This run uses the IHP SG13G2 PDK with a modified .lib file. The gates' delay, capacitance and power values were changed, so the results differ from those of the original IHP SG13G2. The other PDK files (.lef, .gds, wire RC) are unchanged.

===== src/rtl/sequenciador_soma_pkg.sv =====
`default_nettype none
// +---------------------------------------------------------------------+
// | sequenciador_soma_pkg                                               |
// | Shared types and constants for the multi-nibble addition sequencer. |
// | Revision: 1.0                                                       |
// +---------------------------------------------------------------------+
package sequenciador_soma_pkg;

  localparam int c_nib_w       = 4;
  localparam int c_max_nib_min = 1;
  localparam int c_max_nib_max = 15;

  typedef enum logic [0:0] {
    OCIOSO = 1'b0,
    MEIO   = 1'b1
  } seq_state_t;

  function automatic int clamp_max_nib(input int max_nib);
    if (max_nib < c_max_nib_min) return c_max_nib_min;
    if (max_nib > c_max_nib_max) return c_max_nib_max;
    return max_nib;
  endfunction

  // Counter only needs to reach max_nib-1; keep at least one bit.
  function automatic int cnt_width(input int max_nib);
    return (max_nib > 1) ? $clog2(max_nib) : 1;
  endfunction

endpackage
`default_nettype wire


===== src/rtl/sequenciador_soma_if.sv =====
`default_nettype none
// +---------------------------------------------------------------------+
// | sequenciador_soma_if                                                |
// | Operand stream, adder hookup and result stream of the sequencer.    |
// | in_sub exists only when SEQ_SUB_EN is defined.                      |
// | Revision: 1.0                                                       |
// +---------------------------------------------------------------------+
interface sequenciador_soma_if;
  import sequenciador_soma_pkg::*;

  logic               in_valid;
  logic               in_ready;
  logic [c_nib_w-1:0] in_a;
  logic [c_nib_w-1:0] in_b;
  logic               in_last;
`ifdef SEQ_SUB_EN
  logic               in_sub;
`endif
  logic [c_nib_w-1:0] add_a;
  logic [c_nib_w-1:0] add_b;
  logic               add_cin;
  logic [c_nib_w-1:0] add_s;
  logic               add_cout;
  logic               out_valid;
  logic               out_ready;
  logic [c_nib_w-1:0] out_s;
  logic               out_last;
  logic               out_cout;
  logic               out_zero;
  logic               out_ovf;
  logic               out_trunc;

  modport slave (
`ifdef SEQ_SUB_EN
    input  in_sub,
`endif
    input  in_valid, in_a, in_b, in_last, add_s, add_cout, out_ready,
    output in_ready, add_a, add_b, add_cin,
    output out_valid, out_s, out_last, out_cout, out_zero, out_ovf, out_trunc
  );

  modport master (
`ifdef SEQ_SUB_EN
    output in_sub,
`endif
    output in_valid, in_a, in_b, in_last, add_s, add_cout, out_ready,
    input  in_ready, add_a, add_b, add_cin,
    input  out_valid, out_s, out_last, out_cout, out_zero, out_ovf, out_trunc
  );

endinterface
`default_nettype wire


===== src/rtl/sequenciador_soma.sv =====
`default_nettype none
// +---------------------------------------------------------------------+
// | sequenciador_soma                                                   |
// | Chains an external 4-bit adder over LSB-first nibbles and emits     |
// | registered result nibbles with word flags. SEQ_SUB_EN adds in_sub.  |
// | Revision: 1.0                                                       |
// +---------------------------------------------------------------------+
module sequenciador_soma
  import sequenciador_soma_pkg::*;
#(
  parameter int MAX_NIB = 4
) (
  input  logic                clk,
  input  logic                rst_n,
  sequenciador_soma_if.slave  bus
);

  localparam int                 c_max_nib  = clamp_max_nib(MAX_NIB);
  localparam int                 c_cnt_w    = cnt_width(c_max_nib);
  localparam logic [c_cnt_w-1:0] c_last_cnt = c_cnt_w'(c_max_nib - 1);

  seq_state_t         r_state;
  seq_state_t         w_next_state;
  logic               r_carry;
  logic [c_cnt_w-1:0] r_cnt;
  logic               r_zero;
  logic               r_out_valid;
  logic [c_nib_w-1:0] r_out_s;
  logic               r_out_last;
  logic               r_out_cout;
  logic               r_out_zero;
  logic               r_out_ovf;
  logic               r_out_trunc;
  logic               w_accept;
  logic               w_end;
  logic               w_sub;
  logic               w_zero_acc;
  logic               w_ovf;

`ifdef SEQ_SUB_EN
  logic r_sub;
  // Mode is taken from the first nibble and held for the rest of the word.
  assign w_sub = (r_state == OCIOSO) ? bus.in_sub : r_sub;

  always_ff @(posedge clk or negedge rst_n) begin
    if (!rst_n)        r_sub <= 1'b0;
    else if (w_accept) r_sub <= w_sub;
  end
`else
  assign w_sub = 1'b0;
`endif

  assign bus.in_ready = !r_out_valid || bus.out_ready;
  assign w_accept     = bus.in_valid && bus.in_ready;
  assign bus.add_a    = bus.in_a;
  assign bus.add_b    = w_sub ? ~bus.in_b : bus.in_b;
  assign bus.add_cin  = (r_state == OCIOSO) ? w_sub : r_carry;
  assign w_end        = bus.in_last || (r_cnt == c_last_cnt);
  assign w_zero_acc   = r_zero && (bus.add_s == '0);
  // Carry out of the MSB xor carry into the MSB.
  assign w_ovf        = bus.add_cout ^ (bus.add_s[c_nib_w-1] ^ bus.add_a[c_nib_w-1]
                                        ^ bus.add_b[c_nib_w-1]);

  always_ff @(posedge clk or negedge rst_n) begin
    if (!rst_n) r_state <= OCIOSO;
    else        r_state <= w_next_state;
  end

  always_comb begin
    w_next_state = r_state;
    if (w_accept) w_next_state = w_end ? OCIOSO : MEIO;
  end

  always_ff @(posedge clk or negedge rst_n) begin
    if (!rst_n) begin
      r_carry     <= 1'b0;
      r_cnt       <= '0;
      r_zero      <= 1'b1;
      r_out_valid <= 1'b0;
      r_out_s     <= '0;
      r_out_last  <= 1'b0;
      r_out_cout  <= 1'b0;
      r_out_zero  <= 1'b0;
      r_out_ovf   <= 1'b0;
      r_out_trunc <= 1'b0;
    end else begin
      if (w_accept) begin
        r_out_valid <= 1'b1;
        r_out_s     <= bus.add_s;
        r_out_last  <= w_end;
        r_out_cout  <= w_end && bus.add_cout;
        r_out_zero  <= w_end && w_zero_acc;
        r_out_ovf   <= w_end && w_ovf;
        r_out_trunc <= w_end && !bus.in_last;
        r_carry     <= bus.add_cout;
        r_cnt       <= w_end ? '0 : r_cnt + 1'b1;
        r_zero      <= w_end ? 1'b1 : w_zero_acc;
      end else if (bus.out_ready) begin
        r_out_valid <= 1'b0;
      end
    end
  end

  assign bus.out_valid = r_out_valid;
  assign bus.out_s     = r_out_s;
  assign bus.out_last  = r_out_last;
  assign bus.out_cout  = r_out_cout;
  assign bus.out_zero  = r_out_zero;
  assign bus.out_ovf   = r_out_ovf;
  assign bus.out_trunc = r_out_trunc;

endmodule
`default_nettype wire


===== src/flat_wrapper.sv =====
// flat-port wrapper written by rule: the top's interface ports become plain ports
module sequenciador_soma_flat import sequenciador_soma_pkg::*;
#(
  parameter int MAX_NIB = 4
)
  (clk, rst_n, bus_in_valid, bus_in_a, bus_in_b, bus_in_last, bus_add_s, bus_add_cout, bus_out_ready, bus_in_ready, bus_add_a, bus_add_b, bus_add_cin, bus_out_valid, bus_out_s, bus_out_last, bus_out_cout, bus_out_zero, bus_out_ovf, bus_out_trunc);
  sequenciador_soma_if bus_i ();
  input  logic clk;
  input  logic rst_n;
  input wire logic [$bits(bus_i.in_valid)-1:0] bus_in_valid;
  input wire logic [$bits(bus_i.in_a)-1:0] bus_in_a;
  input wire logic [$bits(bus_i.in_b)-1:0] bus_in_b;
  input wire logic [$bits(bus_i.in_last)-1:0] bus_in_last;
  input wire logic [$bits(bus_i.add_s)-1:0] bus_add_s;
  input wire logic [$bits(bus_i.add_cout)-1:0] bus_add_cout;
  input wire logic [$bits(bus_i.out_ready)-1:0] bus_out_ready;
  output wire logic [$bits(bus_i.in_ready)-1:0] bus_in_ready;
  output wire logic [$bits(bus_i.add_a)-1:0] bus_add_a;
  output wire logic [$bits(bus_i.add_b)-1:0] bus_add_b;
  output wire logic [$bits(bus_i.add_cin)-1:0] bus_add_cin;
  output wire logic [$bits(bus_i.out_valid)-1:0] bus_out_valid;
  output wire logic [$bits(bus_i.out_s)-1:0] bus_out_s;
  output wire logic [$bits(bus_i.out_last)-1:0] bus_out_last;
  output wire logic [$bits(bus_i.out_cout)-1:0] bus_out_cout;
  output wire logic [$bits(bus_i.out_zero)-1:0] bus_out_zero;
  output wire logic [$bits(bus_i.out_ovf)-1:0] bus_out_ovf;
  output wire logic [$bits(bus_i.out_trunc)-1:0] bus_out_trunc;
  assign bus_i.in_valid = bus_in_valid;
  assign bus_i.in_a = bus_in_a;
  assign bus_i.in_b = bus_in_b;
  assign bus_i.in_last = bus_in_last;
  assign bus_i.add_s = bus_add_s;
  assign bus_i.add_cout = bus_add_cout;
  assign bus_i.out_ready = bus_out_ready;
  assign bus_in_ready = bus_i.in_ready;
  assign bus_add_a = bus_i.add_a;
  assign bus_add_b = bus_i.add_b;
  assign bus_add_cin = bus_i.add_cin;
  assign bus_out_valid = bus_i.out_valid;
  assign bus_out_s = bus_i.out_s;
  assign bus_out_last = bus_i.out_last;
  assign bus_out_cout = bus_i.out_cout;
  assign bus_out_zero = bus_i.out_zero;
  assign bus_out_ovf = bus_i.out_ovf;
  assign bus_out_trunc = bus_i.out_trunc;
  sequenciador_soma #(.MAX_NIB(MAX_NIB)) u_core (.clk(clk), .rst_n(rst_n), .bus(bus_i));
endmodule

===== config.mk =====
export PLATFORM = ihp-sg13g2
export DESIGN_NAME = sequenciador_soma_flat
export DESIGN_NICKNAME = d
export VERILOG_FILES = /design/src/rtl/sequenciador_soma_pkg.sv /design/src/rtl/sequenciador_soma_if.sv /design/src/rtl/sequenciador_soma.sv /design/src/flat_wrapper.sv
export SDC_FILE = /design/constraint.sdc
export NUM_CORES = 1
export LEC_CHECK = 0
export BUFFER_PORTS_ARGS = -buffer_cell sg13g2_buf_4
export CORE_AREA = 20 20 83 86
export DETAILED_ROUTE_END_ITERATION = 10
export DIE_AREA = 0 0 103 106
export LIB_FILES = /design/modified/sg13g2_stdcell_typ_1p20V_25C.lib
export PLACE_DENSITY = 0.7
export RECOVER_POWER = 25
export SLEW_MARGIN = 10
export SYNTH_ARGS = -nofsm -noshare
export SYNTH_HDL_FRONTEND = slang
export SYNTH_SLANG_ARGS = --single-unit

===== constraint.sdc =====
create_clock -name clk -period 0.8 [get_ports clk]
set_input_delay 0.08 -clock clk [delete_from_list [all_inputs] [get_ports clk]]
set_output_delay 0.08 -clock clk [all_outputs]
set_load 0.02 [all_outputs]

===== ihp-sg13g2_excerpts/config.mk =====
# Some lines of ihp-sg13g2/config.mk
# The design's config.mk overrides what is set with ?=.
export DONT_USE_CELLS += \
sg13g2_lgcp_1 \
sg13g2_sighold \
sg13g2_slgcp_1 \
sg13g2_dfrbp_2
export MIN_ROUTING_LAYER    ?= Metal2
export MAX_ROUTING_LAYER    ?= Metal5

===== ihp-sg13g2_excerpts/tech.lef =====
# Some lines of ihp-sg13g2/lef/sg13g2_tech.lef
LAYER Metal1
  TYPE ROUTING ;
  DIRECTION HORIZONTAL ;
  PITCH 0.42 ;
  WIDTH 0.16 ;
END Metal1
LAYER Metal2
  TYPE ROUTING ;
  DIRECTION VERTICAL ;
  PITCH 0.48 ;
  WIDTH 0.20 ;
END Metal2
LAYER Metal3
  TYPE ROUTING ;
  DIRECTION HORIZONTAL ;
  PITCH 0.42 ;
  WIDTH 0.20 ;
END Metal3
LAYER Metal4
  TYPE ROUTING ;
  DIRECTION VERTICAL ;
  PITCH 0.48 ;
  WIDTH 0.20 ;
END Metal4
LAYER Metal5
  TYPE ROUTING ;
  DIRECTION HORIZONTAL ;
  PITCH 0.42 ;
  WIDTH 0.20 ;
END Metal5
# Some lines of ihp-sg13g2/lef/sg13g2_stdcell.lef
SITE CoreSite
  CLASS CORE ;
  SIZE 0.48 BY 3.78 ;
END CoreSite

===== ihp-sg13g2_excerpts/setRC.tcl =====
# Some lines of ihp-sg13g2/setRC.tcl
# Resistance in kohm and capacitance in pF, per um of wire. Final timing uses extracted values instead.
set_layer_rc -layer Metal2 -resistance 2.53519E-03 -capacitance 1.69121E-04
set_layer_rc -layer Metal3 -resistance 1.54329E-03 -capacitance 1.82832E-04
set_layer_rc -layer Metal4 -resistance 6.31424E-04 -capacitance 1.66454E-04
set_layer_rc -layer Metal5 -resistance 6.84051E-04 -capacitance 8.57431E-05
set_wire_rc -signal -resistance 2.07259E-03 -capacitance 1.73072E-04
set_wire_rc -clock -resistance 2.48603E-03 -capacitance 1.44812E-04

===== ihp-sg13g2_excerpts/modified/cells.lib =====
/* modified .lib: these are not the original PDK's values */
/* An excerpt, not the whole library; the values are the modified ones that the flow read. Cells:
   for some kinds of gate, the type with the most instances after synthesis of run 1. Some cells of
   the worst setup path after layout of run 1 are included. Some of that path's arcs have their
   delay table, with only the index points near the path's slews and loads. Of an arc's conditions,
   only those that set its delay on the path are kept. Further tables are examples, with their first
   few index points only. Other cells, attributes and tables are omitted. */
/* /design/modified/sg13g2_stdcell_typ_1p20V_25C.lib (modified) */
library (sg13g2_stdcell_typ_1p20V_25C) {
  delay_model : table_lookup;
  capacitive_load_unit (1,pf);
  leakage_power_unit : "1pW";
  time_unit : "1ns";
  voltage_unit : "1V";
  nom_voltage : 1.2;
  power_lut_template (POWER_7x7ds1) {
    variable_1 : input_transition_time;
    variable_2 : total_output_net_capacitance;
  }
  lu_table_template (TIMING_DELAY_7x7ds1) {
    variable_1 : input_net_transition;
    variable_2 : total_output_net_capacitance;
  }
  power_lut_template (passive_POWER_7x1ds1) {
    variable_1 : input_transition_time;
  }
  cell (sg13g2_a21o_1) {
    area : 12.7008;
    cell_leakage_power : 353;
    pin (X) {
      direction : "output";
      function : "((A1*A2)+B1)";
      timing () {
        related_pin : "A2";
        timing_sense : positive_unate;
        timing_type : combinational;
        when : "!B1";
        cell_rise (TIMING_DELAY_7x7ds1) {
          index_1 ("0.0186, 0.0966, 0.174");
          index_2 ("0.001, 0.0234, 0.039");
          values ( \
            "0.0702934, 0.128881, 0.165322", \
            "0.0978661, 0.156805, 0.193244", \
            "0.118002, 0.17785, 0.214349" \
          );
        }
      }
    }
    pin (A1) {
      direction : "input";
      capacitance : 0.00271758;
    }
    pin (A2) {
      direction : "input";
      capacitance : 0.00280734;
    }
    pin (B1) {
      direction : "input";
      capacitance : 0.00263163;
    }
  }
  cell (sg13g2_and2_1) {
    area : 9.072;
    cell_leakage_power : 233.937;
    pin (X) {
      direction : "output";
      function : "(A*B)";
      timing () {
        related_pin : "A";
        timing_sense : positive_unate;
        timing_type : combinational;
        cell_rise (TIMING_DELAY_7x7ds1) {
          index_1 ("0.0186, 0.0966, 0.174");
          index_2 ("0.001, 0.0234, 0.039");
          values ( \
            "0.0662975, 0.135082, 0.178785", \
            "0.0984872, 0.168245, 0.211872", \
            "0.119611, 0.190195, 0.234048" \
          );
        }
      }
    }
    pin (A) {
      direction : "input";
      capacitance : 0.00289852;
    }
    pin (B) {
      direction : "input";
      capacitance : 0.00289118;
    }
  }
  cell (sg13g2_buf_1) {
    area : 7.2576;
    cell_leakage_power : 131.277;
    pin (X) {
      direction : "output";
      function : "A";
    }
    pin (A) {
      direction : "input";
      capacitance : 0.00328192;
    }
  }
  cell (sg13g2_buf_2) {
    area : 9.072;
    pin (X) {
      direction : "output";
      function : "A";
      timing () {
        related_pin : "A";
        timing_sense : positive_unate;
        timing_type : combinational;
        cell_rise (TIMING_DELAY_7x7ds1) {
          index_1 ("0.0186, 0.0966, 0.174");
          index_2 ("0.001, 0.0468");
          values ( \
            "0.045976, 0.103486", \
            "0.0766769, 0.135073", \
            "0.0965411, 0.156152" \
          );
        }
      }
    }
    pin (A) {
      direction : "input";
      capacitance : 0.00379793;
    }
  }
  cell (sg13g2_dfrbpq_1) {
    area : 48.9888;
    cell_leakage_power : 1260.97;
    pin (Q) {
      direction : "output";
      function : "IQ";
    }
    pin (CLK) {
      direction : "input";
      capacitance : 0.00335131;
      internal_power () {
        rise_power (passive_POWER_7x1ds1) {
          index_1 ("0.0186, 0.0966");
          values ( \
            "0.0115991, 0.0111935" \
          );
        }
      }
    }
    pin (D) {
      direction : "input";
      capacitance : 0.00171774;
    }
    pin (RESET_B) {
      direction : "input";
      capacitance : 0.00615486;
    }
    ff (IQ,IQN) {
      clear : "RESET_B'";
      clocked_on : "CLK";
      next_state : "D";
    }
  }
  cell (sg13g2_dfrbpq_2) {
    area : 50.8032;
    pin (Q) {
      direction : "output";
      function : "IQ";
      timing () {
        related_pin : "CLK";
        timing_sense : non_unate;
        timing_type : rising_edge;
        cell_rise (TIMING_DELAY_7x7ds1) {
          index_1 ("0.0186, 0.0966");
          index_2 ("0.001, 0.0468");
          values ( \
            "0.175853, 0.251207", \
            "0.215279, 0.290624" \
          );
        }
      }
    }
    pin (CLK) {
      direction : "input";
      capacitance : 0.00336266;
    }
    pin (D) {
      direction : "input";
      capacitance : 0.00172217;
    }
    pin (RESET_B) {
      direction : "input";
      capacitance : 0.00620817;
    }
    ff (IQ,IQN) {
      clear : "RESET_B'";
      clocked_on : "CLK";
      next_state : "D";
    }
  }
  cell (sg13g2_inv_1) {
    area : 5.4432;
    cell_leakage_power : 77.4939;
    pin (Y) {
      direction : "output";
      function : "!(A)";
    }
    pin (A) {
      direction : "input";
      capacitance : 0.00321154;
    }
  }
  cell (sg13g2_inv_4) {
    area : 10.8864;
    pin (Y) {
      direction : "output";
      function : "!(A)";
      timing () {
        related_pin : "A";
        timing_sense : negative_unate;
        timing_type : combinational;
        cell_fall (TIMING_DELAY_7x7ds1) {
          index_1 ("0.0966, 0.174, 0.3294");
          index_2 ("0.001, 0.0936");
          values ( \
            "0.0223862, 0.0823739", \
            "0.0279537, 0.106139", \
            "0.0348984, 0.141718" \
          );
        }
      }
    }
    pin (A) {
      direction : "input";
      capacitance : 0.0125676;
    }
  }
  cell (sg13g2_mux2_1) {
    area : 18.144;
    cell_leakage_power : 330.094;
    pin (X) {
      direction : "output";
      function : "(!S*A0)+(S*A1)";
      timing () {
        related_pin : "A0";
        timing_sense : positive_unate;
        timing_type : combinational;
        cell_rise (TIMING_DELAY_7x7ds1) {
          index_1 ("0.0186, 0.0966, 0.174");
          index_2 ("0.001, 0.0234");
          values ( \
            "0.0676534, 0.128128", \
            "0.0980647, 0.158824", \
            "0.118759, 0.180283" \
          );
        }
      }
      internal_power () {
        related_pin : "S";
        rise_power (POWER_7x7ds1) {
          index_1 ("0.0186, 0.0966");
          index_2 ("0.001, 0.0234");
          values ( \
            "0.0084414, 0.00879535", \
            "0.00835645, 0.00869246" \
          );
        }
      }
    }
    pin (A0) {
      direction : "input";
      capacitance : 0.00289177;
    }
    pin (A1) {
      direction : "input";
      capacitance : 0.00299999;
    }
    pin (S) {
      direction : "input";
      capacitance : 0.00525232;
    }
  }
  cell (sg13g2_nand2_1) {
    area : 7.2576;
    cell_leakage_power : 190.115;
    pin (Y) {
      direction : "output";
      function : "!(A*B)";
    }
    pin (A) {
      direction : "input";
      capacitance : 0.00288593;
    }
    pin (B) {
      direction : "input";
      capacitance : 0.00297812;
    }
  }
  cell (sg13g2_nand2_2) {
    area : 10.8864;
    pin (Y) {
      direction : "output";
      function : "!(A*B)";
      timing () {
        related_pin : "A";
        timing_sense : negative_unate;
        timing_type : combinational;
        cell_rise (TIMING_DELAY_7x7ds1) {
          index_1 ("0.0186, 0.0966");
          index_2 ("0.0468, 0.078");
          values ( \
            "0.075423, 0.113157", \
            "0.112536, 0.15158" \
          );
        }
      }
    }
    pin (A) {
      direction : "input";
      capacitance : 0.00559162;
    }
    pin (B) {
      direction : "input";
      capacitance : 0.00571313;
    }
  }
  cell (sg13g2_nor2b_2) {
    area : 12.7008;
    cell_leakage_power : 468.726;
    pin (Y) {
      direction : "output";
      function : "!(A+!B_N)";
      timing () {
        related_pin : "B_N";
        timing_sense : positive_unate;
        timing_type : combinational;
        cell_rise (TIMING_DELAY_7x7ds1) {
          index_1 ("0.0186, 0.0966");
          index_2 ("0.001, 0.0468");
          values ( \
            "0.0714871, 0.194724", \
            "0.106091, 0.229436" \
          );
        }
      }
    }
    pin (A) {
      direction : "input";
      capacitance : 0.00555822;
    }
    pin (B_N) {
      direction : "input";
      capacitance : 0.00262686;
    }
  }
  cell (sg13g2_o21ai_1) {
    area : 9.072;
    cell_leakage_power : 155.767;
    pin (Y) {
      direction : "output";
      function : "!((A1+A2)*B1)";
      timing () {
        related_pin : "A1";
        timing_sense : negative_unate;
        timing_type : combinational;
        cell_rise (TIMING_DELAY_7x7ds1) {
          index_1 ("0.0186, 0.0966");
          index_2 ("0.001, 0.0234, 0.039");
          values ( \
            "0.0407733, 0.136412, 0.2019", \
            "0.0581625, 0.15618, 0.22184" \
          );
        }
      }
      internal_power () {
        related_pin : "B1";
        rise_power (POWER_7x7ds1) {
          index_1 ("0.0186, 0.0966, 0.174");
          index_2 ("0.001, 0.0234");
          values ( \
            "0.00144996, 0.00188966", \
            "0.00131865, 0.00168758", \
            "0.0014456, 0.00156373" \
          );
        }
      }
    }
    pin (A1) {
      direction : "input";
      capacitance : 0.003911;
    }
    pin (A2) {
      direction : "input";
      capacitance : 0.0038751;
    }
    pin (B1) {
      direction : "input";
      capacitance : 0.00372317;
    }
  }
  cell (sg13g2_or4_2) {
    area : 16.3296;
    cell_leakage_power : 408.204;
    pin (X) {
      direction : "output";
      function : "(A+B+C+D)";
      timing () {
        related_pin : "A";
        timing_sense : positive_unate;
        timing_type : combinational;
        cell_rise (TIMING_DELAY_7x7ds1) {
          index_1 ("0.0186, 0.0966");
          index_2 ("0.001, 0.0468, 0.078");
          values ( \
            "0.0512918, 0.101202, 0.130477", \
            "0.0812453, 0.131321, 0.160571" \
          );
        }
      }
    }
    pin (A) {
      direction : "input";
      capacitance : 0.0024652;
    }
    pin (B) {
      direction : "input";
      capacitance : 0.00239532;
    }
    pin (C) {
      direction : "input";
      capacitance : 0.00236496;
    }
    pin (D) {
      direction : "input";
      capacitance : 0.00228294;
    }
  }
  cell (sg13g2_xnor2_1) {
    area : 14.5152;
    cell_leakage_power : 247.354;
    pin (Y) {
      direction : "output";
      function : "!(A^B)";
      timing () {
        related_pin : "A";
        timing_sense : non_unate;
        timing_type : combinational;
        cell_rise (TIMING_DELAY_7x7ds1) {
          index_1 ("0.0186, 0.0966, 0.174");
          index_2 ("0.001, 0.0234, 0.039");
          values ( \
            "0.0571159, 0.195736, 0.290164", \
            "0.0860347, 0.229512, 0.324323", \
            "0.104, 0.258685, 0.354315" \
          );
        }
      }
    }
    pin (A) {
      direction : "input";
      capacitance : 0.00702724;
    }
    pin (B) {
      direction : "input";
      capacitance : 0.00636039;
    }
  }
}

(results with the modified .lib)
The excerpt's cells in the synthesized netlist of run 1
Instances and area
  dfrbpq_1: count 15, area of all instances 734.8 um^2
  o21ai_1: count 9, area of all instances 81.6 um^2
  buf_1: count 8, area of all instances 58.1 um^2
  mux2_1: count 6, area of all instances 108.9 um^2
  inv_1: count 4, area of all instances 21.8 um^2
  xnor2_1: count 3, area of all instances 43.5 um^2
  a21o_1: count 3, area of all instances 38.1 um^2
  nand2_1: count 3, area of all instances 21.8 um^2
  or4_2: count 1, area of all instances 16.3 um^2
  nor2b_2: count 1, area of all instances 12.7 um^2
  inv_4: count 1, area of all instances 10.9 um^2
  nand2_2: count 1, area of all instances 10.9 um^2
  and2_1: count 1, area of all instances 9.1 um^2
  other types (7): count 9, area of all instances 85.3 um^2
  total: count 65, area of all instances 1253.8 um^2

Cell delays on the worst setup path of the routed design of run 1
With extracted wires. A load is pins plus wire; the timer also models wire resistance, so a delay can differ from the table's value at that load.
Start of the path
  kind: register to register
  launch clock arrival: 0.1473 ns
Arc by arc
  dfrbpq_2: pins CLK -> Q, transitions rise -> rise, input wire delay 0.0000 ns, input transition 0.0374 ns, load 0.0101 pF, cell delay 0.2003 ns, output arrival 0.3477 ns
  nor2b_2: pins B_N -> Y, transitions rise -> rise, input wire delay 0.0001 ns, input transition 0.0367 ns, load 0.0273 pF, cell delay 0.1501 ns, output arrival 0.4978 ns
  inv_4: pins A -> Y, transitions rise -> fall, input wire delay 0.0005 ns, input transition 0.1150 ns, load 0.0242 pF, cell delay 0.0397 ns, output arrival 0.5380 ns
  nand2_2: pins A -> Y, transitions fall -> rise, input wire delay 0.0002 ns, input transition 0.0275 ns, load 0.0475 pF, cell delay 0.0802 ns, output arrival 0.6184 ns
  buf_2: pins A -> X, transitions rise -> rise, input wire delay 0.0003 ns, input transition 0.0925 ns, load 0.0136 pF, cell delay 0.0911 ns, output arrival 0.7098 ns
  a21o_1: pins A2 -> X, transitions rise -> rise, input wire delay 0.0000 ns, input transition 0.0333 ns, load 0.0024 pF, cell delay 0.0792 ns, output arrival 0.7890 ns
End of the path
  arrival time: 0.7891 ns
  data required time: 0.8368 ns
  slack: 0.0477 ns

(results with the modified .lib)
==> results of run 1 <==
==> final timing paths <==
| check | endpoint | slack [ns] | cells after the start |
|---|---|---|---|
| min in group asynchronous | u_core.r_carry$_DFFE_PN0P_ | 0.26 | 1 |
| max in group asynchronous | u_core.bus.out_zero$_DFFE_PN0P_ | 0.36 | 2 |
| setup reg to reg | u_core.r_state$_DFFE_PN0P_ | 0.05 | 5 |
| hold / removal | u_core.bus.out_cout$_DFFE_PN0P_ | 0.07 | 3 |
| hold reg to reg | u_core.bus.out_ovf$_DFFE_PN0P_ | 0.28 | 2 |
| setup / recovery | u_core.r_state$_DFFE_PN0P_ | 0.05 | 5 |
==> through the flow <==
step	power (W)	util, %
6_report	0.00193	43.6
5_1_grt	0.00201	43.6
4_1_cts	0.00195	43.6
3_5_place_dp	0.00163	42.2
3_3_place_gp	0.00163	42.2
2_1_floorplan	0.00146	-
==> area by class of cell <==
cell class / count / area [um2] / area share (%)
multi-input cells: 37 / 428 / 26.0
flip-flops and latches: 15 / 737 / 44.8
clock buffers: 6 / 52.6 / 3.20
inverters: 5 / 32.7 / 1.98
repair buffers: 30 / 396 / 24.0
==> critical path: stages, from the launching register on <==
cell and delay [ns]:
dfrbpq_2 0.20, nor2b_2 0.15, inv_4 0.04, nand2_2 0.08, buf_2 0.09, a21o_1 0.08
==> registers in the layout, summed over array words and instances (netlist names) <==
name and flops:
u_core.bus.out_valid 1, u_core.r_cnt 2, u_core.r_state 1, u_core.bus.out_last 1, u_core.r_zero 1, u_core.bus.out_zero 1
u_core.r_carry 1, u_core.bus.out_trunc 1, u_core.bus.out_ovf 1, u_core.bus.out_cout 1, u_core.bus.out_s 4
==> repair_timing <==
action | 4_1_cts | 5_1_grt
endpoints found under the setup margin | 0 | 1
setup buffers | 0 | 1
gates resized for setup | 0 | 1
==> kinds of logic after synthesis <==
family,after synthesis,synth area share (%)
AO/OA/AOI/OAI,14,11.0
XOR/XNOR,3,3.47
buffers and inverters,13,7.24
flip-flops,15,58.6
multiplexers,6,8.68
AND/OR/NAND/NOR,14,11.0
==> power by group through the flow <==
| stage | clock [W] | combinational, W | sequential (W) |
|---|---|---|---|
| 2_1_floorplan | 0 | 0.000142 | 0.00132 |
| 3_3_place_gp | 0 | 0.000330 | 0.00130 |
| 3_5_place_dp | 0 | 0.000333 | 0.00130 |
| 4_1_cts | 0.000322 | 0.000334 | 0.00129 |
| 5_1_grt | 0.000350 | 0.000359 | 0.00130 |
| 6_report | 0.000312 | 0.000326 | 0.00129 |
==> cell usage in the layout, fill, tap and decap left out <==
master,n
or4_2,1
nand3b_1,1
buf_1,5
nor3_1,1
a21o_1,3
nor2b_2,1
nand3_1,2
nand2_1,3
buf_2,7
buf_4,24
nor4_1,1
mux2_1,6
o21ai_1,9
xnor2_1,3
dfrbpq_1,14
nand2_2,1
nor2_1,1
nand2b_1,1
and2_1,1
dfrbpq_2,1
inv_1,4
a21oi_1,2
inv_4,1
==> per-layer routing <==
metal / routed length [um] / vias up / track usage [%]
Metal1: - / 283 / -
Metal3: 1240 / 6 / 6.48
Metal4: 14 / 0 / 0.0920
Metal2: 1080 / 226 / 7.08
Metal5: 0 / - / 0
==> synth_stat cells, drive strengths merged <==
cell type / number
and2: 1
nand2: 4
nor4: 1
nand2b: 1
o21ai: 9
nand3b: 1
a21o: 3
inv: 5
nor2b: 1
nand3: 2
buf: 8
xnor2: 3
a21oi: 2
mux2: 6
nor2: 1
nor3: 1
dfrbpq: 15
or4: 1
==> results.yml, run 1 <==
sta:
  hold_ws_ns: 0.0741
  hold_viol: 0
  finalSetupViolCount: 0
  fmax_mhz: 1330
  min_period_ns: 0.752
  finalMaxSlewViolations: 0
  skew_ns: 0.00585
  setup_tns_ns: 0
  tightest_slew_ns: 0.203
  drv_fanout: 0
  fin_crit_sh_pct: 94.0
  slew_headroom_pct: 91.9
  postLayoutSetupSlackWorst_ns: 0.0477
final_layout:
  stdcell_count: 93
  syn2layout_area_growth_pct: 31.3
  fillerInstances: 239
  diodes: 0
  final_nets: 112
  drive_gt1_share_pct: 38.7
  final_cell_area_um2: 1650
clocking:
  cts_max_level: 2
  clock_sinks: 15
  cts_tree: "done"
  clkTransAtPathRegs_ns: 0.04
  numCtsBuffers: 5
  clock_latency_ns: 0.15
  cts_max_path_buffers: 2
  clockRootBuffer: "buf_2"
  ctsHoldBuffers: 0
die:
  n_tap_cell: 0
  core_um2: 3770
  die_h_um: 106
  rows: 16
  die_w_um: 103
  ios: 38
  die_area_um2: 10900
  initial_core_util_pct: 33.2
global_route:
  grt-ovfl-total: 0
  antenna_found_initial: 0
  grtUsageTotal_pct: 3.40
  grt_pass1_vias: 608
  grt_pass1_wl_um: 3870
  grt_max_degree: 9
synthesis:
  syn_avg_cell_area_um2: 19.3
  synth_area_leaders: "dfrbpq_1, mux2_1, o21ai_1, buf_1, xnor2_1"
  syn_nets: 83
  synth_area_um2: 1250
  ys_ff_latch: 15
  yosys_warnings: 1
  ys_seq_area_share_pct: 58.6
  synthCells: 65
  ys_types: 20
  synth_top_area_share_pct: 58.6
  synth_top_area_cell: "dfrbpq_1"
power:
  power_density_nw_per_um2: 1170
  pwr-share-comb_pct: 17.0
  switching_power_w: 0.000402
  ir_drop_mv: 6.53
  internal_power_w: 0.00152
  total_leakage_power_nw: 187
  p_sw_share_pct: 20.9
  sequentialPowerShare_pct: 66.9
  clkPwrFrac_pct: 16.2
place:
  portBuffers: 25
  dpl-instance-area_um2: 1590
  place_hpwl_um: 1950
  gp_congestion: 0.560
  place_inst: 86
  pre_cts_ws_ns: 0.0475
status:
  status: "completed"
routing:
  drt-pass1-iter-count: 4
  drt_iter0_markers: 29
  drc_errors: 0
  vias_per_cell: 5.54
  dr_total_vias: 515
  ant_nets: 0
  wl_per_cell_um: 25.1
  wl_um: 2330
setup_path:
  crit_start: "u_core.bus.out_valid$_DFFE_PN0P_"
  cp-start-kind: "flip-flop"
  path_class: "reg2reg"
  cp_data_arrival_time_ns: 0.79
  crit_fanout: 7
  crit_required_ns: 0.84
  endpoint_kind: "flip-flop"
  r2r-start: "u_core.bus.out_valid$_DFFE_PN0P_"
job:
  maxCapViolCount: 0
worst_hold_path:
  hp-start: "bus_add_cout"
  hp-class: "in2reg"
No activity file was read; power rests on OpenSTA's default activity.
==> run 2, diff against run 1 <==
--- a/config.mk
+++ b/config.mk
@@ -5,6 +5,7 @@
 export SDC_FILE = /design/constraint.sdc
 export NUM_CORES = 1
 export LEC_CHECK = 0
+export ABC_AREA = 1
 export BUFFER_PORTS_ARGS = -buffer_cell sg13g2_buf_4
 export CORE_AREA = 20 20 83 86
 export DETAILED_ROUTE_END_ITERATION = 10
(results with the modified .lib)
==> run 2 against run 1 <==
  * Global-route usage grew 0.058 points
  * Sequential share of layout area grew 0.50 points
  * Clock-buffer cell count unchanged
  * Clock skew hardly changed
  * Clock power up 6%
  * Combinational power increased by 1%
  * Critical path depth increased by 1
  * Total power increased by 2.1%
  * Utilization fell by 0.48 points
  * Flip-flop and latch count stayed put
  * First-iteration DRC count unchanged
  * Critical endpoint is now u_core.bus.out_zero$_DFFE_PN0P_
  * Largest cell class unchanged
==> results.yml, run 2 <==
worst_hold_path:
  hp-class: "in2reg"
  hold-path-cell-count: 3
routing:
  dr_total_vias: 556
  ant_nets: 0
  wl_um: 2450
  drt_iter0_markers: 29
  drt-pass1-iter-count: 2
  vias_per_cell: 5.10
  drc_errors: 0
  wl_per_cell_um: 22.4
die:
  n_tap_cell: 0
  ios: 38
  die_h_um: 106
  rows: 16
  die_area_um2: 10900
  initial_core_util_pct: 33.4
  core_um2: 3770
  die_w_um: 103
place:
  portBuffers: 25
  gp_congestion: 0.528
  pre_cts_ws_ns: 0.0268
  place_hpwl_um: 2040
synthesis:
  synth_mux_area_share_pct: 2.88
  yosys_warnings: 1
  ys_types: 16
  synth_area_leaders: "dfrbpq_1, nand2_1, o21ai_1, inv_1, buf_1"
  synth_comb_area_leader: "simple AND/OR/NAND/NOR gates"
  synth_top_area_cell: "dfrbpq_1"
  synth_compound_area_share_pct: 10.4
  synth_top_area_share_pct: 58.4
  synthSimpleGateAreaFrac_pct: 16.4
  synth_area_um2: 1260
  syn_nets: 100
  ys_seq_area_share_pct: 58.4
  synth_commonest_cells: "nand2_1, dfrbpq_1, inv_1"
  synthFlopType: "dfrbpq_1"
  synthCells: 82
  synthXorXnorAreaFrac_pct: 0
  syn_avg_cell_area_um2: 15.4
  yosysMostFrequentCell: "nand2_1"
  ys_ff_latch: 15
sta:
  postLayoutSetupSlackWorst_ns: 0.0602
  fmax_mhz: 1350
  skew_ns: 0.00539
  tightest_slew_ns: 0.177
  min_period_ns: 0.740
  finalSetupViolCount: 0
  drv_fanout: 0
  fin_crit_sh_pct: 92.5
  finalMaxSlewViolations: 0
  rsz0062_at_grt: "no"
  hold_viol: 0
  setup_tns_ns: 0
  slew_headroom_pct: 92.9
global_route:
  grt_pass1_wl_um: 3890
  antenna_found_initial: 0
  grt-ovfl-total: 0
  grt_max_degree: 9
  grt_pass1_vias: 606
  grtUsageTotal_pct: 3.46
power:
  switching_power_w: 0.000429
  ir_drop_mv: 7.54
  internal_power_w: 0.00154
  p_sw_share_pct: 21.8
  total_power_w: 0.00196
  total_leakage_power_nw: 187
  power_density_nw_per_um2: 1210
  sequentialPowerShare_pct: 66.4
  pwr-share-comb_pct: 16.8
  clkPwrFrac_pct: 16.8
final_layout:
  largest_register_ffs: 4
  syn2layout_area_growth_pct: 29.3
  layout_common_cells: "buf_4, nand2_1, inv_1, dfrbpq_1, o21ai_1"
  diodes: 0
  layout_commonest_cell: "buf_4"
  drive_gt1_share_pct: 28.4
  final_nets: 128
status:
  status: "completed"
setup_path:
  cpMaxStageDelayCell: "dfrbpq_2"
  cp-start-kind: "flip-flop"
  cp_data_arrival_time_ns: 0.77
  crit_fanout: 4
  crit_required_ns: 0.83
  path_class: "reg2reg"
  endpoint_kind: "flip-flop"
  timing.critical_path.cells: "inv_1 -> o21ai_1 -> buf_1 -> nor2_1 -> inv_1 -> o21ai_1"
  cpPeakStageDelay_ns: 0.21
  worstRegToRegCells: 6
clocking:
  cts_tree: "done"
  clockRootBuffer: "buf_2"
  clock_sinks: 15
  cts_setup_buffers: 0
  ctsHoldBuffers: 0
  cts_max_path_buffers: 2
  numCtsBuffers: 5
  cts-resized-gates: 0
  cts_max_level: 2
  clock_latency_ns: 0.16
  clkTransAtPathRegs_ns: 0.04
job:
  maxCapViolCount: 0
-- run 2: cell count changes in the layout (fill, tap and decap cells not counted), moves of 2 or more --
cell     change
mux2_1       -4
buf_1        +2
buf_4        -2
xnor2_1      -3
inv_1       +10
nor2_1       +3
nand2_1     +14
a21o_1       -2
-- run 2: power groups by stage --
| stage | Clock, W | Combinational, W | Sequential (W) |
|---|---|---|---|
| 6_report | 0.000330 | 0.000330 | 0.00130 |
| 5_1_grt | 0.000369 | 0.000373 | 0.00132 |
| 4_1_cts | 0.000337 | 0.000343 | 0.00130 |
| 3_5_place_dp | 0 | 0.000340 | 0.00131 |
| 3_3_place_gp | 0 | 0.000332 | 0.00131 |
| 2_1_floorplan | 0 | 0.000139 | 0.00134 |
-- run 2: cells by family after synthesis --
group | count (synthesis)
AND/OR/NAND/NOR | 27
buffers and inverters | 24
flip-flops | 15
AO/OA/AOI/OAI | 14
multiplexers | 2
-- run 2: area by class of cell --
type / instances / area, um2
inverter: 15 / 83.5
timing repair buffer: 30 / 379
multi-input combinational: 43 / 374
fill: 246 / 2150
clock buffer: 6 / 54.4
sequential: 15 / 737
-- run 2: through the flow --
stage / cells / cell area (um2) / hold WS [ns] / util, %
final: 109 / 1630 / 0.0703 / 43.1
after global routing: 109 / 1630 / 0.0578 / 43.1
after CTS: 109 / 1650 / 0.0643 / 43.6
after detailed placement: 103 / 1590 / 0.160 / 42.2
after global placement: 103 / 1590 / 0.160 / 42.2
after floorplan: 82 / 1260 / 0.173 / -
-- run 2: final timing paths --
path                                                    to                              from  slack (ns)
max                        u_core.bus.out_zero$_DFFE_PN0P_  u_core.bus.out_valid$_DFFE_PN0P_        0.06
min                        u_core.bus.out_s[1]$_DFFE_PN0P_                      bus_add_s[1]        0.07
max reg2reg                u_core.bus.out_zero$_DFFE_PN0P_  u_core.bus.out_valid$_DFFE_PN0P_        0.06
min reg2reg                     u_core.r_carry$_DFFE_PN0P_        u_core.r_carry$_DFFE_PN0P_        0.28
max in group asynchronous       u_core.r_state$_DFFE_PN0P_                             rst_n        0.42
min in group asynchronous  u_core.bus.out_s[2]$_DFFE_PN0P_                             rst_n        0.14
-- run 2: routing by layer --
metal / vias up / part of all wire, % / track usage (%) / routed length, um
Metal5: - / 0 / 0 / 0
Metal4: 0 / 1.6 / 0.0920 / 39
Metal3: 12 / 46 / 5.27 / 1120
Metal2: 233 / 53 / 9.06 / 1290
Metal1: 311 / - / - / -
-- run 2: critical path, delay by kind of cell (launching register included) --
kind	cells	cell delay, ns
AOI/OAI and AO/OA	2	0.09
buffers and inverters	3	0.16
DFF	1	0.21
and+or+nand+nor	1	0.15
==> run 3, diff against run 2 <==
--- a/config.mk
+++ b/config.mk
@@ -6,12 +6,12 @@
 export NUM_CORES = 1
 export LEC_CHECK = 0
 export ABC_AREA = 1
-export BUFFER_PORTS_ARGS = -buffer_cell sg13g2_buf_4
 export CORE_AREA = 20 20 83 86
 export DETAILED_ROUTE_END_ITERATION = 10
 export DIE_AREA = 0 0 103 106
+export DONT_BUFFER_PORTS = 1
 export LIB_FILES = /design/modified/sg13g2_stdcell_typ_1p20V_25C.lib
-export PLACE_DENSITY = 0.7
+export PLACE_DENSITY = 0.58
 export RECOVER_POWER = 25
 export SLEW_MARGIN = 10
 export SYNTH_ARGS = -nofsm -noshare
(results with the modified .lib)
==> run 3 against run 2 <==
  * Die area stayed put
  * Wire length decreased by 11%
  * Worst hold slack worse by 0.053 ns
  * Utilization is 8.9 points lower
  * Highest routed layer unchanged
  * Register-to-register slack about the same
  * Largest cell class unchanged
  * Critical path depth shrank 2
  * Total power shrank 6.8%
  * Largest power group unchanged
  * Global-route usage fell by 0.39 points
==> results.yml, run 3 (same netlist as run 2, synthesis figures left out) <==
sta:
  hold_ws_ns: 0.0169
  slew_headroom_pct: 92.5
  min_period_ns: 0.742
  setup_tns_ns: 0
  finalMaxSlewViolations: 0
  tightest_slew_ns: 0.187
  fin_crit_sh_pct: 92.7
  fmax_mhz: 1350
  hold_viol: 0
  finalSetupViolCount: 0
  postLayoutSetupSlackWorst_ns: 0.0582
  rsz0062_at_grt: "no"
  drv_fanout: 0
  skew_ns: 0.00594
place:
  place_hpwl_um: 1750
  gp_congestion: 0.496
  portBuffers: 0
  pre_cts_ws_ns: 0.0404
setup_path:
  cp_data_arrival_time_ns: 0.78
  crit_required_ns: 0.84
  worstRegToRegCells: 4
  r2r_end: "u_core.bus.out_last$_DFFE_PN0P_"
  path_class: "reg2reg"
  crit_fanout: 6
  cp-start-kind: "flip-flop"
  crit_end: "u_core.bus.out_last$_DFFE_PN0P_"
  ff2ff_setup_slack_ns: 0.06
  crit_start: "u_core.bus.out_valid$_DFFE_PN0P_"
  endpoint_kind: "flip-flop"
  r2r-start: "u_core.bus.out_valid$_DFFE_PN0P_"
routing:
  wl_per_cell_um: 25.8
  ant_nets: 0
  dr_total_vias: 464
  drt-pass1-iter-count: 4
  vias_per_cell: 5.46
  drt_iter0_markers: 9
  drc_errors: 0
  wl_um: 2190
power:
  ir_drop_mv: 10.4
  power_density_nw_per_um2: 1420
  total_leakage_power_nw: 209
clocking:
  clkTransAtPathRegs_ns: 0.05
  cts_max_level: 2
  cts_max_path_buffers: 2
  ctsHoldBuffers: 0
  clock_sinks: 15
  numCtsBuffers: 5
  cts_tree: "done"
  clock_latency_ns: 0.16
  clockRootBuffer: "buf_2"
final_layout:
  layout_common_cells: "nand2_1, dfrbpq_1, inv_1"
  drive_gt1_share_pct: 9.41
  layout_commonest_cell: "nand2_1"
  largest_register_ffs: 4
  diodes: 0
  final_nets: 104
  syn2layout_area_growth_pct: 2.59
global_route:
  grt_util_metal2_pct: 7.95
  grt-ovfl-total: 0
  gr-usage-metal3_pct: 4.74
  antenna_found_initial: 0
  gr-max-usage-layer: "Metal2"
  grtUsageTotal_pct: 3.07
  grt_pass1_wl_um: 3390
  use_metal4_pct: 0.0920
  grt_pass1_vias: 489
  grt_max_degree: 16
die:
  initial_core_util_pct: 33.4
  ios: 38
  n_tap_cell: 0
  core_um2: 3770
  die_h_um: 106
  rows: 16
  die_w_um: 103
  die_area_um2: 10900
worst_hold_path:
  hp-class: "in2async"
status:
  status: "completed"
job:
  maxCapViolCount: 0
==> run 3: worst min path at each step <==
stage / start / endpoint / slack (ns) / depth (start not counted)
floorplan: bus_add_s[2] / u_core.bus.out_s[2]$_DFFE_PN0P_ / 0.17 / 2
CTS: bus_add_s[2] / u_core.bus.out_s[2]$_DFFE_PN0P_ / 0.01 / 2
detailed placement: bus_in_a[1] / bus_add_a[1] / 0.16 / 0
global route: bus_add_s[2] / u_core.bus.out_s[2]$_DFFE_PN0P_ / 0.01 / 2
global placement: bus_in_a[1] / bus_add_a[1] / 0.16 / 0
finish: rst_n / u_core.r_zero$_DFFE_PN1P_ / 0.02 / 0
==> run 3: what timing repair did <==
item	in CTS	in global routing
setup buffers	0	2
resized for setup	0	1
endpoints found under the setup margin	0	9
==> run 3: cell type report <==
type	count	area, um2
inverter	15	83.5
multi-input combinational	43	374
sequential	15	735
clock buffer	6	54.4
fill	254	2480
timing repair buffer	6	45.4
==> run 3: through the flow <==
step	util [%]	instances	power [W]	area, um2
after CTS	33.8	83	0.00184	1280
after floorplan	-	82	0.00148	1260
after global placement	32.4	77	0.00151	1220
after detailed placement	32.4	77	0.00151	1220
after global routing	34.2	85	0.00191	1290
final	34.2	85	0.00183	1290
==> run 3: critical path, stage by stage, from the launching register on <==
cell	delay (ns)
dfrbpq_1	0.20
inv_1	0.03
o21ai_1	0.16
nor2_1	0.13
a21o_1	0.11
==> run 3: power by group <==
group	switching [W]	internal [W]
clock	0.000195	0.000138
sequential	0.0000992	0.00124
combinational	0.0000925	0.0000613
==> run 3: layer usage <==
layer   wire length [um]  up-vias
Metal1                 -      262
Metal2              1230      198
Metal3               952        4
Metal4                 5        0
Metal5                 0        -
